**src/rtl/seg7_pkg.sv**
```systemverilog
// Shared definitions for the binary-to-BCD formatter and the 7-segment controller:
// special digit codes, converter state encoding and the leading-zero blanking rule.
package seg7_pkg;

    localparam logic [3:0] DIG_BLANK = 4'hB;
    localparam logic [3:0] DIG_DASH  = 4'hA;

    typedef enum logic [1:0] {
        IDLE  = 2'd0,
        SHIFT = 2'd1,
        FMT   = 2'd2
    } state_t;

    // Blank digits 3..1 while they are zero with no decimal point; the first
    // nonzero digit or the first digit carrying a dp stops the scan.
    function automatic logic [15:0] blank_leading(input logic [15:0] digits,
                                                  input logic [3:0]  dp);
        logic [15:0] res;
        logic        scan;
        res  = digits;
        scan = 1'b1;
        for (int i = 3; i >= 1; i--) begin
            if (scan && (digits[i*4 +: 4] == 4'h0) && !dp[i]) begin
                res[i*4 +: 4] = DIG_BLANK;
            end else begin
                scan = 1'b0;
            end
        end
        return res;
    endfunction

endpackage

```
**src/rtl/dabble_step.sv**
```systemverilog
// One combinational double-dabble iteration: add 3 to every BCD nibble >= 5,
// then shift the whole {bcd, binary} scratch left by one bit.
module dabble_step #(
    parameter int BIN_W = 14
) (
    input  logic [16+BIN_W-1:0] din,
    output logic [16+BIN_W-1:0] dout
);

    logic [15:0] adj;

    generate
        for (genvar gi = 0; gi < 4; gi++) begin : g_nib
            assign adj[gi*4 +: 4] = (din[BIN_W+gi*4 +: 4] >= 4'd5)
                                  ? din[BIN_W+gi*4 +: 4] + 4'd3
                                  : din[BIN_W+gi*4 +: 4];
        end
    endgenerate

    assign dout = {adj, din[BIN_W-1:0]} << 1;

endmodule

```
**src/rtl/bin2bcd_fmt.sv**
```systemverilog
// Sequential binary-to-BCD converter (one dabble iteration per clock) with
// leading-zero blanking and overflow dashes, feeding the 4-digit display controller.
module bin2bcd_fmt
    import seg7_pkg::*;
#(
    parameter int BIN_W   = 14,
    parameter int MAX_VAL = 9999
) (
    input  logic             clk,
    input  logic             rst_n,
    input  logic             start,
    input  logic [BIN_W-1:0] bin,
    input  logic [3:0]       dp_in,
    input  logic             blank_lz,
    output logic             busy,
    output logic             done,
    output logic             valid,
    output logic             ovf,
    output logic [15:0]      bcd,
    output logic [3:0]       bcd_dp
);

    localparam int               SW       = 16 + BIN_W;
    localparam int               CW       = $clog2(BIN_W + 1);
    localparam logic [BIN_W-1:0] MAX_B    = BIN_W'(MAX_VAL);
    localparam logic [CW-1:0]    LAST_CNT = CW'(BIN_W - 1);

    state_t          state_q, state_d;
    logic [SW-1:0]   scratch_q, scratch_d;
    logic [CW-1:0]   cnt_q, cnt_d;
    logic [3:0]      dp_q, dp_d;
    logic            blank_q, blank_d;
    logic            ovfp_q, ovfp_d;
    logic            done_q, done_d;
    logic            valid_q, valid_d;
    logic            ovf_q, ovf_d;
    logic [15:0]     bcd_q, bcd_d;
    logic [3:0]      bcd_dp_q, bcd_dp_d;
    logic [SW-1:0]   step_out;
    logic [15:0]     digits;

    dabble_step #(.BIN_W(BIN_W)) u_step (
        .din  (scratch_q),
        .dout (step_out)
    );

    assign digits = scratch_q[SW-1:BIN_W];

    always_comb begin
        state_d   = state_q;
        scratch_d = scratch_q;
        cnt_d     = cnt_q;
        dp_d      = dp_q;
        blank_d   = blank_q;
        ovfp_d    = ovfp_q;
        done_d    = 1'b0;
        valid_d   = valid_q;
        ovf_d     = ovf_q;
        bcd_d     = bcd_q;
        bcd_dp_d  = bcd_dp_q;
        case (state_q)
            IDLE: begin
                if (start) begin
                    dp_d    = dp_in;
                    blank_d = blank_lz;
                    if (bin > MAX_B) begin
                        ovfp_d  = 1'b1;
                        state_d = FMT;
                    end else begin
                        ovfp_d    = 1'b0;
                        scratch_d = {16'h0, bin};
                        cnt_d     = '0;
                        state_d   = SHIFT;
                    end
                end
            end
            SHIFT: begin
                scratch_d = step_out;
                cnt_d     = cnt_q + 1'b1;
                if (cnt_q == LAST_CNT) begin
                    state_d = FMT;
                end
            end
            FMT: begin
                done_d  = 1'b1;
                valid_d = 1'b1;
                state_d = IDLE;
                if (ovfp_q) begin
                    bcd_d    = {4{DIG_DASH}};
                    bcd_dp_d = 4'b0000;
                    ovf_d    = 1'b1;
                end else begin
                    ovf_d    = 1'b0;
                    bcd_dp_d = dp_q;
                    bcd_d    = blank_q ? blank_leading(digits, dp_q) : digits;
                end
            end
            default: state_d = IDLE;
        endcase
    end

    always_ff @(posedge clk or negedge rst_n) begin
        if (!rst_n) begin
            state_q   <= IDLE;
            scratch_q <= '0;
            cnt_q     <= '0;
            dp_q      <= 4'b0000;
            blank_q   <= 1'b0;
            ovfp_q    <= 1'b0;
            done_q    <= 1'b0;
            valid_q   <= 1'b0;
            ovf_q     <= 1'b0;
            bcd_q     <= {4{DIG_BLANK}};
            bcd_dp_q  <= 4'b0000;
        end else begin
            state_q   <= state_d;
            scratch_q <= scratch_d;
            cnt_q     <= cnt_d;
            dp_q      <= dp_d;
            blank_q   <= blank_d;
            ovfp_q    <= ovfp_d;
            done_q    <= done_d;
            valid_q   <= valid_d;
            ovf_q     <= ovf_d;
            bcd_q     <= bcd_d;
            bcd_dp_q  <= bcd_dp_d;
        end
    end

    assign busy   = (state_q != IDLE);
    assign done   = done_q;
    assign valid  = valid_q;
    assign ovf    = ovf_q;
    assign bcd    = bcd_q;
    assign bcd_dp = bcd_dp_q;

endmodule

```
**config.mk**
```make
export PLATFORM = ihp-sg13g2
export DESIGN_NAME = bin2bcd_fmt
export DESIGN_NICKNAME = d
export VERILOG_FILES = /design/src/rtl/seg7_pkg.sv /design/src/rtl/dabble_step.sv /design/src/rtl/bin2bcd_fmt.sv
export SDC_FILE = /design/constraint.sdc
export NUM_CORES = 1
export LEC_CHECK = 0
export ABC_CLOCK_PERIOD_IN_PS = 1400
export BUFFER_PORTS_ARGS = -buffer_cell sg13g2_buf_4
export CAP_MARGIN = 10
export CORE_MARGIN = 35
export CORE_UTILIZATION = 44
export DETAILED_ROUTE_END_ITERATION = 10
export GPL_TIMING_DRIVEN = 0
export PLACE_DENSITY = 0.75
export SLEW_MARGIN = 25
export SYNTH_ARGS = -nofsm -noshare
export SYNTH_HDL_FRONTEND = slang
export SYNTH_HIERARCHICAL = 1
export SYNTH_SLANG_ARGS = --single-unit
```
**constraint.sdc**
```tcl
create_clock -name clk -period 1.4 [get_ports clk]
set_input_delay 0.28 -clock clk [delete_from_list [all_inputs] [get_ports clk]]
set_output_delay 0.28 -clock clk [all_outputs]
set_load 0.02 [all_outputs]
```
==> results of run 1 <==
[kinds of logic after synthesis]
logic type             share of synthesized area (%)
AO/OA/AOI/OAI                                  16.07
buffers and inverters                          8.830
multiplexers                                   4.879
flip-flops                                     52.53
AND/OR/NAND/NOR                                16.61
XOR/XNOR                                      0.9579
other                                         0.1197
[cell usage after synthesis, drive strengths merged]
cell	instances
a221oi	1
a21o	22
tielo	1
a21oi	18
and3	2
nor2b	2
dfrbpq	65
nor2	15
xnor2	4
buf	31
nand3	2
or2	4
nand2b	27
a22oi	13
or4	2
inv	30
and4	1
mux2	16
nand4	2
o21ai	36
nor3	2
or3	5
nand2	34
nor4	2
and2	14
[worst max-delay path, delay by kind of cell (launching register included)]
kind,cells,cell delay (ns)
buf+inv,4,0.58
flops,1,0.24
simple gates,2,0.29
compound gates,1,0.06
[metal layers]
| layer | track usage (%) | up-vias | part of all wire [%] |
|---|---|---|---|
| Metal1 | - | 1420 | - |
| Metal2 | 10.81 | 1250 | 51 |
| Metal3 | 8.116 | 56 | 48 |
| Metal4 | 0 | 0 | 1.8 |
| Metal5 | 0 | - | 0 |
[final timing paths]
check / start / end / slack [ns] / depth (start not counted)
max: state_q[0]$_DFFE_PN0P_ / scratch_q[27]$_DFFE_PN0P_ / 0.10 / 7
min: dp_in[2] / dp_q[2]$_DFFE_PN0P_ / 0.14 / 2
max reg2reg: state_q[0]$_DFFE_PN0P_ / scratch_q[27]$_DFFE_PN0P_ / 0.10 / 7
min reg2reg: bcd_dp[1]$_DFFE_PN0P_ / bcd_dp[1]$_DFFE_PN0P_ / 0.28 / 2
max in group asynchronous: rst_n / scratch_q[10]$_DFFE_PN0P_ / 0.57 / 4
min in group asynchronous: rst_n / state_q[0]$_DFFE_PN0P_ / 0.25 / 2
[what timing repair did]
| item | CTS | global route |
|---|---|---|
| setup buffers | 0 | 4 |
| gates resized for setup | 2 | 6 |
| pin swaps | 0 | 1 |
| setup endpoints to repair | 8 | 19 |
[stage by stage]
stage	instances	utilization (%)	setup TNS (ns)
CTS	454	55.57	0
floorplan	351	-	0
finish	458	55.93	0
global placement	396	50.56	0
global route	458	55.93	0
detailed placement	422	51.98	-5.088
[sequential cells by signal (all words and copies together), names as in the netlist]
name / cells
cnt_q: 4
done: 1
bcd_dp: 4
scratch_q: 30
blank_q: 1
valid: 1
ovf: 1
dp_q: 4
ovfp_q: 1
state_q: 2
bcd: 16
[power by group through the flow]
stage	combinational (mW)	sequential [mW]	clock [mW]
final	2.43	4.00	1.46
after global routing	2.69	4.07	1.56
after CTS	2.43	4.00	1.47
after detailed placement	2.40	4.02	0
after global placement	2.26	3.99	0
after floorplan	1.59	3.94	0
[layout make-up]
cell class / instances / share of cell area [%]
Sequential cell: 65 / 42.87
Multi-Input combinational cell: 224 / 31.44
Tie cell: 1 / 0.09770
Clock buffer: 17 / 5.276
Inverter: 30 / 2.198
Timing Repair Buffer: 75 / 12.02
Buffer: 31 / 5.007
Clock inverter: 15 / 1.099
==> impl_metrics.csv, run 1 <==
group,metric,value,unit
cts,ctsLongestPathBuffers,2,
cts,h-tree-depth,4,
timing,postLayoutSetupSlackWorst,0.1029,ns
pwr,seq_power_share,50.7,%
cells_and_area,fillers,720,
global_routing,total_congestion_overflow,0,
logic_synthesis,synth.yosys.warnings,4,
pwr,internal_power,5.764,mW
cells_and_area,final_design_area_no_fill,0.007428,mm2
timing,relSlewSlack,86.95,%
placement,port-buffer-count,45,
timing,fin_hold_ws,0.1391,ns
worst_setup_path,worstPathArrival,1.51,ns
global_routing,grt_pass1_vias,2807,
logic_synthesis,netlist-cell-type-count,31,
worst_setup_path,timing.critical_path.slowest_stage_cell,"sg13g2_dfrbpq_1",
route,drt_drc_violations_left,0,
flow_run,cap_viol_max_count,0,
global_routing,largest_net_degree_at_the_start_of_global_routing,17,
logic_synthesis,synth.area.top_cells,"sg13g2_dfrbpq_1, sg13g2_o21ai_1, sg13g2_a21o_1",
worst_setup_path,worst_path_largest_cell_delay,0.24,ns
placement,dpl.hpwl,9235,um
worst_setup_path,critPathMostFrequentCell,"sg13g2_buf_1",
floorplan,die_w,187.4,um
pwr,switching_power,2.117,mW
cells_and_area,fin_nets,467,
route,routed_via_density,5.952,
timing,max_slew.worst_pin.slew,0.3272,ns
global_routing,globalRouteTotalUtil,4.669,%
run_status,status,"complete, but fails checks",
floorplan,initial_core_util,45.64,%
route,drt_iter0_markers,91,
pwr,vdd_ir_drop_max,15610,uV
cells_and_area,insertedDiodeCount,0,
worst_setup_path,worst_ep_required_time,1.61,ns
timing,setup_repair_after_global_routing_missed_its_margin,"false",
worst_setup_path,cell_chain_critical_path,"nor2b_1 -> buf_8 -> buf_1 -> buf_1 -> buf_1 -> and2_1 -> a21o_1",
worst_setup_path,crit_fanout,8,
logic_synthesis,syn-cell-area,0.006062,mm2
cts,worstSkewPairLatency,0.33,ns
route,wl_per_cell,26.22,um
cells_and_area,seqCellArea,0.003184,mm2
worst_setup_path,worst-setup-path-type,"reg -> reg",
floorplan,pin_count,46,
logic_synthesis,syn_avg_cell_area,17.27,um2
cts,numCtsBuffers,17,
logic_synthesis,share_of_the_yosys_chip_area_belonging_to_registers,52.53,%
route,metal3_length,5709,um
floorplan,floorplan.core_area,0.01328,mm2
route,routedLengthmetal2,6076,um
worst_setup_path,timing.critical_path.to_type,"flip-flop",
pwr,power_leakage,419.9,nW
pwr,switching_share,26.86,%
timing,slew_violations,0,
pwr,p_comb_share,30.8,%
logic_synthesis,synth_top_area_share,52.53,%
cells_and_area,layout.cells.most_common_list,"sg13g2_dfrbpq_1, sg13g2_buf_4, sg13g2_buf_1",
logic_synthesis,synthesis.instances,351,
cts,cts-root-buf,"sg13g2_buf_4",
logic_synthesis,ys_ff_latch,65,
floorplan,fp.dieH,187.4,um
route,detail_route.first_pass.iterations,4,
timing,maximum_clock_frequency,0.7710,GHz
cts,cts-hold-fix-buffers,0,
floorplan,well_tap_count,0,
cells_and_area,final_common_cell,"sg13g2_dfrbpq_1",
pwr,p_per_area,1061,mW/mm2
cts,tritoncts_num_sinks,65,
timing,clock-skew-final,0.004782,ns
pwr,total_power,7.881,mW
placement,dp_worst_setup_slack,-0.4620,ns
route,detailroute.wirelength.metal4,221,um
cts,clock_tree_from_tritoncts,"done",
floorplan,count_of_standard_cell_rows,30,
pwr,share_clk_of_total_power,18.5,%
timing,setup_viol_count_final,0,
logic_synthesis,synth_largest_area_cell,"sg13g2_dfrbpq_1",
route,drt-total-wl,12010,um
timing,pins_over_their_fanout_limit,1,
route,postRouteAntennaNets,0,
timing,final_hold_viol_count,0,
logic_synthesis,synthesis.nets,373,
cells_and_area,multi_input_area,0.002335,mm2
worst_setup_path,cp-start-kind,"flip-flop",
cells_and_area,area_delta_synth_final,22.54,%
hold_path,hold_class,"in -> reg",
timing,timing.final.crit_period,1.297,ns
placement,gpl.final_weighted_congestion,0.5116,
placement,placement.cell_area,0.006904,mm2
global_routing,grt_pass1_wl,19020,um
cells_and_area,final_layout_size_suffix_gt1_share,20.09,%
route,route.vias.total,2726,
run_status,violations,"fanout limit",
floorplan,die_area,0.03511,mm2
timing,period_share,92.65,%
global_routing,grt_antenna_before_repair,0,
cts,path_clk_slew,0.03,ns
No activity file was read; power rests on OpenSTA's default activity.
==> inputs of run 2 (changes only) <==
--- a/config.mk
+++ b/config.mk
@@ -8,11 +8,13 @@
 export ABC_CLOCK_PERIOD_IN_PS = 1400
 export BUFFER_PORTS_ARGS = -buffer_cell sg13g2_buf_4
 export CAP_MARGIN = 10
+export CORE_ASPECT_RATIO = 0.8
 export CORE_MARGIN = 35
 export CORE_UTILIZATION = 44
 export DETAILED_ROUTE_END_ITERATION = 10
 export GPL_TIMING_DRIVEN = 0
 export PLACE_DENSITY = 0.75
+export REMOVE_ABC_BUFFERS = 1
 export SLEW_MARGIN = 25
 export SYNTH_ARGS = -nofsm -noshare
 export SYNTH_HDL_FRONTEND = slang
==> impl_metrics.csv, run 2 (same netlist as run 1, synthesis figures left out) <==
group,metric,value,unit
cells_and_area,fin_util,53.32,%
placement,gpl.final_weighted_congestion,0.5037,
timing,postLayoutSetupSlackWorst,0.1038,ns
route,routed_via_density,5.984,
route,drt_iter0_markers,127,
cells_and_area,final_layout_size_suffix_gt1_share,20.69,%
timing,period_share,92.59,%
cells_and_area,area_delta_synth_final,17.63,%
worst_setup_path,timing.critical_path.to_type,"flip-flop",
cells_and_area,layout.cells.most_common_list,"sg13g2_dfrbpq_1, sg13g2_buf_4, sg13g2_inv_1",
cts,ctsLongestPathBuffers,2,
hold_path,hold-path-cell-count,3,
cts,clock_tree_from_tritoncts,"done",
pwr,power_leakage,442.3,nW
timing,relSlewSlack,87.56,%
floorplan,well_tap_count,0,
global_routing,grt_pass1_vias,2683,
floorplan,floorplan.core_area,0.01337,mm2
cells_and_area,fillers,727,
cells_and_area,register_with_the_most_flip_flops,"scratch_q",
worst_setup_path,critPathMostFrequentCell,"sg13g2_buf_2",
worst_setup_path,r2r_cells,8,
worst_setup_path,cp-start-kind,"flip-flop",
timing,setup_repair_after_global_routing_missed_its_margin,"false",
global_routing,globalRouteTotalUtil,4.548,%
worst_setup_path,crit_fanout,8,
timing,maximum_clock_frequency,0.7715,GHz
cells_and_area,final_common_cell,"sg13g2_dfrbpq_1",
cts,cts-root-buf,"sg13g2_buf_4",
placement,port-buffer-count,45,
floorplan,die_w,201.2,um
worst_setup_path,worst_r2r_endpoint,"cnt_q[0]$_DFFE_PN0P_",
timing,max_slew.worst_pin.slew,0.3120,ns
flow_run,cap_viol_max_count,0,
floorplan,initial_core_util,45.33,%
worst_setup_path,timing.reg2reg.setup_slack,0.10,ns
worst_setup_path,worst_reg2reg_startpoint,"state_q[0]$_DFFE_PN0P_",
timing,slew_violations,0,
global_routing,total_congestion_overflow,0,
cells_and_area,insertedDiodeCount,0,
cts,worstSkewPairLatency,0.33,ns
cts,cts-hold-fix-buffers,0,
hold_path,min_to,"scratch_q[3]$_DFFE_PN0P_",
global_routing,grt_antenna_before_repair,0,
cts,tritoncts_num_sinks,65,
worst_setup_path,worst_ep_required_time,1.61,ns
timing,setup_viol_count_final,0,
worst_setup_path,cell_chain_critical_path,"nor2b_1 -> buf_2 -> buf_4 -> buf_4 -> nor2_2 -> buf_2 -> buf_2 -> mux2_1",
run_status,violations,"fanout limit",
route,route.vias.total,2603,
cells_and_area,fin_nets,444,
cells_and_area,seqCellArea,0.003186,mm2
timing,clock-skew-final,0.003960,ns
route,postRouteAntennaNets,0,
floorplan,fp.dieH,175.0,um
pwr,p_per_area,1078,mW/mm2
pwr,vdd_ir_drop_max,7731,uV
floorplan,pin_count,46,
timing,final_hold_viol_count,0,
worst_setup_path,worstPathArrival,1.51,ns
timing,fin_hold_ws,0.1340,ns
run_status,status,"complete, but fails checks",
worst_setup_path,worst-setup-path-type,"reg -> reg",
global_routing,largest_net_degree_at_the_start_of_global_routing,17,
route,drt-total-wl,11570,um
worst_setup_path,worst_path_largest_cell_delay,0.22,ns
cells_and_area,multi_input_area,0.002335,mm2
placement,dpl.hpwl,8811,um
placement,dp_worst_setup_slack,-0.3305,ns
route,wl_per_cell,26.59,um
placement,dp.cells,400,
hold_path,worst_hold_path_startpoint,"bin[3]",
hold_path,hold_class,"in -> reg",
cells_and_area,largest_register_ffs,30,
cells_and_area,final_cells,435,
floorplan,count_of_standard_cell_rows,27,
global_routing,grt_pass1_wl,17990,um
timing,timing.final.crit_period,1.296,ns
worst_setup_path,timing.critical_path.slowest_stage_cell,"sg13g2_dfrbpq_2",
cts,h-tree-depth,4,
cts,path_clk_slew,0.03,ns
timing,pins_over_their_fanout_limit,1,
route,detail_route.first_pass.iterations,4,
route,drt_drc_violations_left,0,
cts,numCtsBuffers,17,
floorplan,die_area,0.03521,mm2
==> run 2: cell count changes in the layout (fill, tap and decap cells not counted) <==
cell	before	now
sg13g2_dfrbpq_1	65	64
sg13g2_buf_8	19	16
sg13g2_buf_16	2	0
sg13g2_buf_4	51	49
sg13g2_buf_2	4	8
sg13g2_buf_1	47	27
sg13g2_dfrbpq_2	0	1
==> run 2: where the power goes <==
part	internal [mW]	total [mW]	switching [mW]
Sequential	3.59	4.00	0.407
Clock	0.893	1.45	0.558
Combinational	1.15	2.24	1.09
Total	5.63	7.69	2.06
==> run 2: worst max-delay path by stage <==
stage / from / to / slack, ns / depth (start not counted)
2_1_floorplan: bin[5] / cnt_q[0]$_DFFE_PN0P_ / -1.0 / 4
3_3_place_gp: bin[5] / cnt_q[0]$_DFFE_PN0P_ / -1.69 / 5
3_5_place_dp: bin[5] / scratch_q[9]$_DFFE_PN0P_ / -0.33 / 8
4_1_cts: state_q[0]$_DFFE_PN0P_ / cnt_q[0]$_DFFE_PN0P_ / 0.04 / 8
5_1_grt: state_q[0]$_DFFE_PN0P_ / bcd[9]$_DFFE_PN1P_ / 0.01 / 8
6_report: state_q[0]$_DFFE_PN0P_ / cnt_q[0]$_DFFE_PN0P_ / 0.10 / 8
==> run 2: timing repair <==
item / CTS / global route
setup buffers: 0 / 3
gates resized for setup: 10 / 3
pin swaps: 0 / 1
endpoints found under the setup margin: 28 / 18
==> run 2: routing by layer <==
metal	routed length [um]	share of wire, %	global-route usage, %	vias up
Metal5	0	0	0	-
Metal4	251	2.2	0.01227	0
Metal3	5049	44	7.092	44
Metal2	6268	54	11.49	1193
Metal1	-	-	-	1366
==> run 2: final cells by class <==
type / count / area share [%]
clock buffer: 17 / 5.496
clock inverter: 15 / 1.145
inverter: 30 / 2.290
multi-input combinational: 224 / 32.75
sequential: 65 / 44.68
tie: 1 / 0.1018
timing repair buffer: 83 / 13.54
==> run 2: stage by stage <==
step           TNS [ns]  cell area, um2  power [mW]
6_report              0            7131       7.690
5_1_grt               0            7131       8.096
4_1_cts               0            7092       7.707
3_5_place_dp     -5.261            6597       6.218
3_3_place_gp     -54.26            6343       6.090
2_1_floorplan    -30.36            5690       5.368
==> run 2: critical path, delay by kind of cell, from the launching register on <==
kind | cells | cell delay [ns]
muxes | 1 | 0.13
and+or+nand+nor | 2 | 0.16
buffers and inverters | 5 | 0.67
DFF | 1 | 0.22
==> inputs of run 3 (changes only) <==
--- a/config.mk
+++ b/config.mk
@@ -13,6 +13,7 @@
 export CORE_UTILIZATION = 44
 export DETAILED_ROUTE_END_ITERATION = 10
 export GPL_TIMING_DRIVEN = 0
+export MAX_ROUTING_LAYER = Metal4
 export PLACE_DENSITY = 0.75
 export REMOVE_ABC_BUFFERS = 1
 export SLEW_MARGIN = 25
==> impl_metrics.csv, run 3 (same netlist as run 1, synthesis figures left out) <==
group,metric,value,unit
cts,h-tree-depth,4,
route,routed_via_density,5.945,
cells_and_area,insertedDiodeCount,0,
timing,maximum_clock_frequency,0.7734,GHz
worst_setup_path,worst_ep_required_time,1.62,ns
global_routing,largest_net_degree_at_the_start_of_global_routing,17,
floorplan,well_tap_count,0,
route,detail_route.first_pass.iterations,4,
cts,ctsLongestPathBuffers,2,
cts,clock_tree_from_tritoncts,"done",
route,metal3_length,5056,um
worst_setup_path,cp-start-kind,"flip-flop",
global_routing,globalRouteTotalUtil,6.259,%
timing,setup_repair_after_global_routing_missed_its_margin,"false",
route,drt_drc_violations_left,0,
route,routedLengthmetal2,6392,um
timing,slew_violations,0,
worst_setup_path,worstPathArrival,1.51,ns
run_status,status,"complete, but fails checks",
cells_and_area,area_delta_synth_final,17.63,%
timing,fin_setup_tns,0,ns
global_routing,grt_pass1_vias,2677,
global_routing,grt_antenna_before_repair,0,
cts,cts-root-buf,"sg13g2_buf_4",
cells_and_area,layout.cells.most_common_list,"sg13g2_dfrbpq_1, sg13g2_buf_4, sg13g2_inv_1",
worst_setup_path,crit_fanout,8,
placement,port-buffer-count,45,
floorplan,initial_core_util,45.33,%
route,wl_per_cell,26.69,um
route,postRouteAntennaNets,0,
cells_and_area,final_design_area_no_fill,0.007131,mm2
cells_and_area,final_layout_size_suffix_gt1_share,20.69,%
route,drt-total-wl,11610,um
placement,gpl.final_weighted_congestion,0.6222,
floorplan,count_of_standard_cell_rows,27,
route,route.vias.total,2586,
global_routing,grt_pass1_wl,18100,um
cts,worstSkewPairLatency,0.34,ns
cells_and_area,fin_nets,444,
floorplan,floorplan.core_area,0.01337,mm2
floorplan,fp.dieH,175.0,um
worst_setup_path,timing.critical_path.to_type,"flip-flop",
flow_run,cap_viol_max_count,0,
run_status,violations,"fanout limit",
pwr,vdd_ir_drop_max,7774,uV
pwr,p_per_area,1080,mW/mm2
cts,cts-hold-fix-buffers,0,
cts,numCtsBuffers,17,
cells_and_area,register_with_the_most_flip_flops,"scratch_q",
timing,max_slew.worst_pin.slew,0.3250,ns
cts,tritoncts_num_sinks,65,
cells_and_area,largest_register_ffs,30,
timing,pins_over_their_fanout_limit,1,
global_routing,total_congestion_overflow,0,
timing,timing.final.crit_period,1.293,ns
floorplan,pin_count,46,
timing,setup_viol_count_final,0,
timing,relSlewSlack,87.04,%
cts,path_clk_slew,0.03,ns
floorplan,die_w,201.2,um
floorplan,die_area,0.03521,mm2
timing,period_share,92.35,%
hold_path,hold_class,"in -> reg",
placement,placement.cell_area,0.006597,mm2
timing,final_hold_viol_count,0,
worst_setup_path,worst-setup-path-type,"reg -> reg",
route,drt_iter0_markers,144,
cells_and_area,final_common_cell,"sg13g2_dfrbpq_1",
route,detailroute.wirelength.metal4,163,um
placement,dpl.hpwl,8811,um
pwr,power_leakage,442.3,nW
timing,clock-skew-final,0.004353,ns
## run 3: cell counts in the layout (fill, tap and decap cells not counted)
No cell type changed its count.
## run 3: layer usage
metal	vias up	part of all wire (%)	global-route usage, %
Metal2	1181	55	11.52
Metal5	-	0	-
Metal3	40	44	7.072
Metal1	1365	-	-
Metal4	0	1.4	0
## run 3: timing repair
item,CTS,global route
gates resized for setup,10,3
endpoints found under the hold margin,0,0
gates cloned,0,0
setup endpoints to repair,28,18
setup buffers,0,3
pin swaps,0,1
## run 3: power breakdown
part	total (mW)	switching, mW	internal [mW]
clock network	1.46	0.562	0.893
registers	4.01	0.412	3.59
logic	2.24	1.09	1.14
total	7.70	2.06	5.63
## run 3: final timing paths
path	startpoint	to	depth (start not counted)	slack (ns)
worst max-delay path	state_q[0]$_DFFE_PN0P_	cnt_q[0]$_DFFE_PN0P_	8	0.11
worst min-delay path	bin[3]	scratch_q[3]$_DFFE_PN0P_	3	0.13
worst max register to register	state_q[0]$_DFFE_PN0P_	cnt_q[0]$_DFFE_PN0P_	8	0.11
worst min register to register	bcd_dp[2]$_DFFE_PN0P_	bcd_dp[2]$_DFFE_PN0P_	2	0.28
max in group asynchronous	rst_n	bcd[2]$_DFFE_PN0P_	5	0.39
min in group asynchronous	rst_n	scratch_q[7]$_DFFE_PN0P_	3	0.44
## run 3: worst max-delay path, cell delays in order (launching register included)
cell and delay [ns]:
sg13g2_dfrbpq_2 0.22, sg13g2_nor2b_1 0.11, sg13g2_buf_2 0.13, sg13g2_buf_4 0.14, sg13g2_buf_4 0.13, sg13g2_nor2_2 0.05, sg13g2_buf_2 0.13, sg13g2_buf_2 0.14
sg13g2_mux2_1 0.13
## run 3: final cells by class
class                   instances  area, um2
flip-flops and latches         65       3186
multi-input cells             224       2335
repair buffers                 83      965.3
clock inverters                15      81.65
fillers                       727       6243
tie cells                       1      7.258
inverters                      30      163.3
clock buffers                  17      391.9
## run 3: through the flow
step | worst slack (ns) | instances | total power, mW | utilization [%] | hold WS [ns]
finish | 0.1071 | 435 | 7.698 | 53.32 | 0.1308
global route | 0.01242 | 435 | 8.095 | 53.32 | 0.1030
CTS | 0.03843 | 432 | 7.707 | 53.03 | 0.1213
detailed placement | -0.3305 | 400 | 6.218 | 49.33 | 0.2783
global placement | -1.686 | 365 | 6.090 | 47.43 | 0.2732
floorplan | -0.9972 | 320 | 5.368 | - | 0.2623
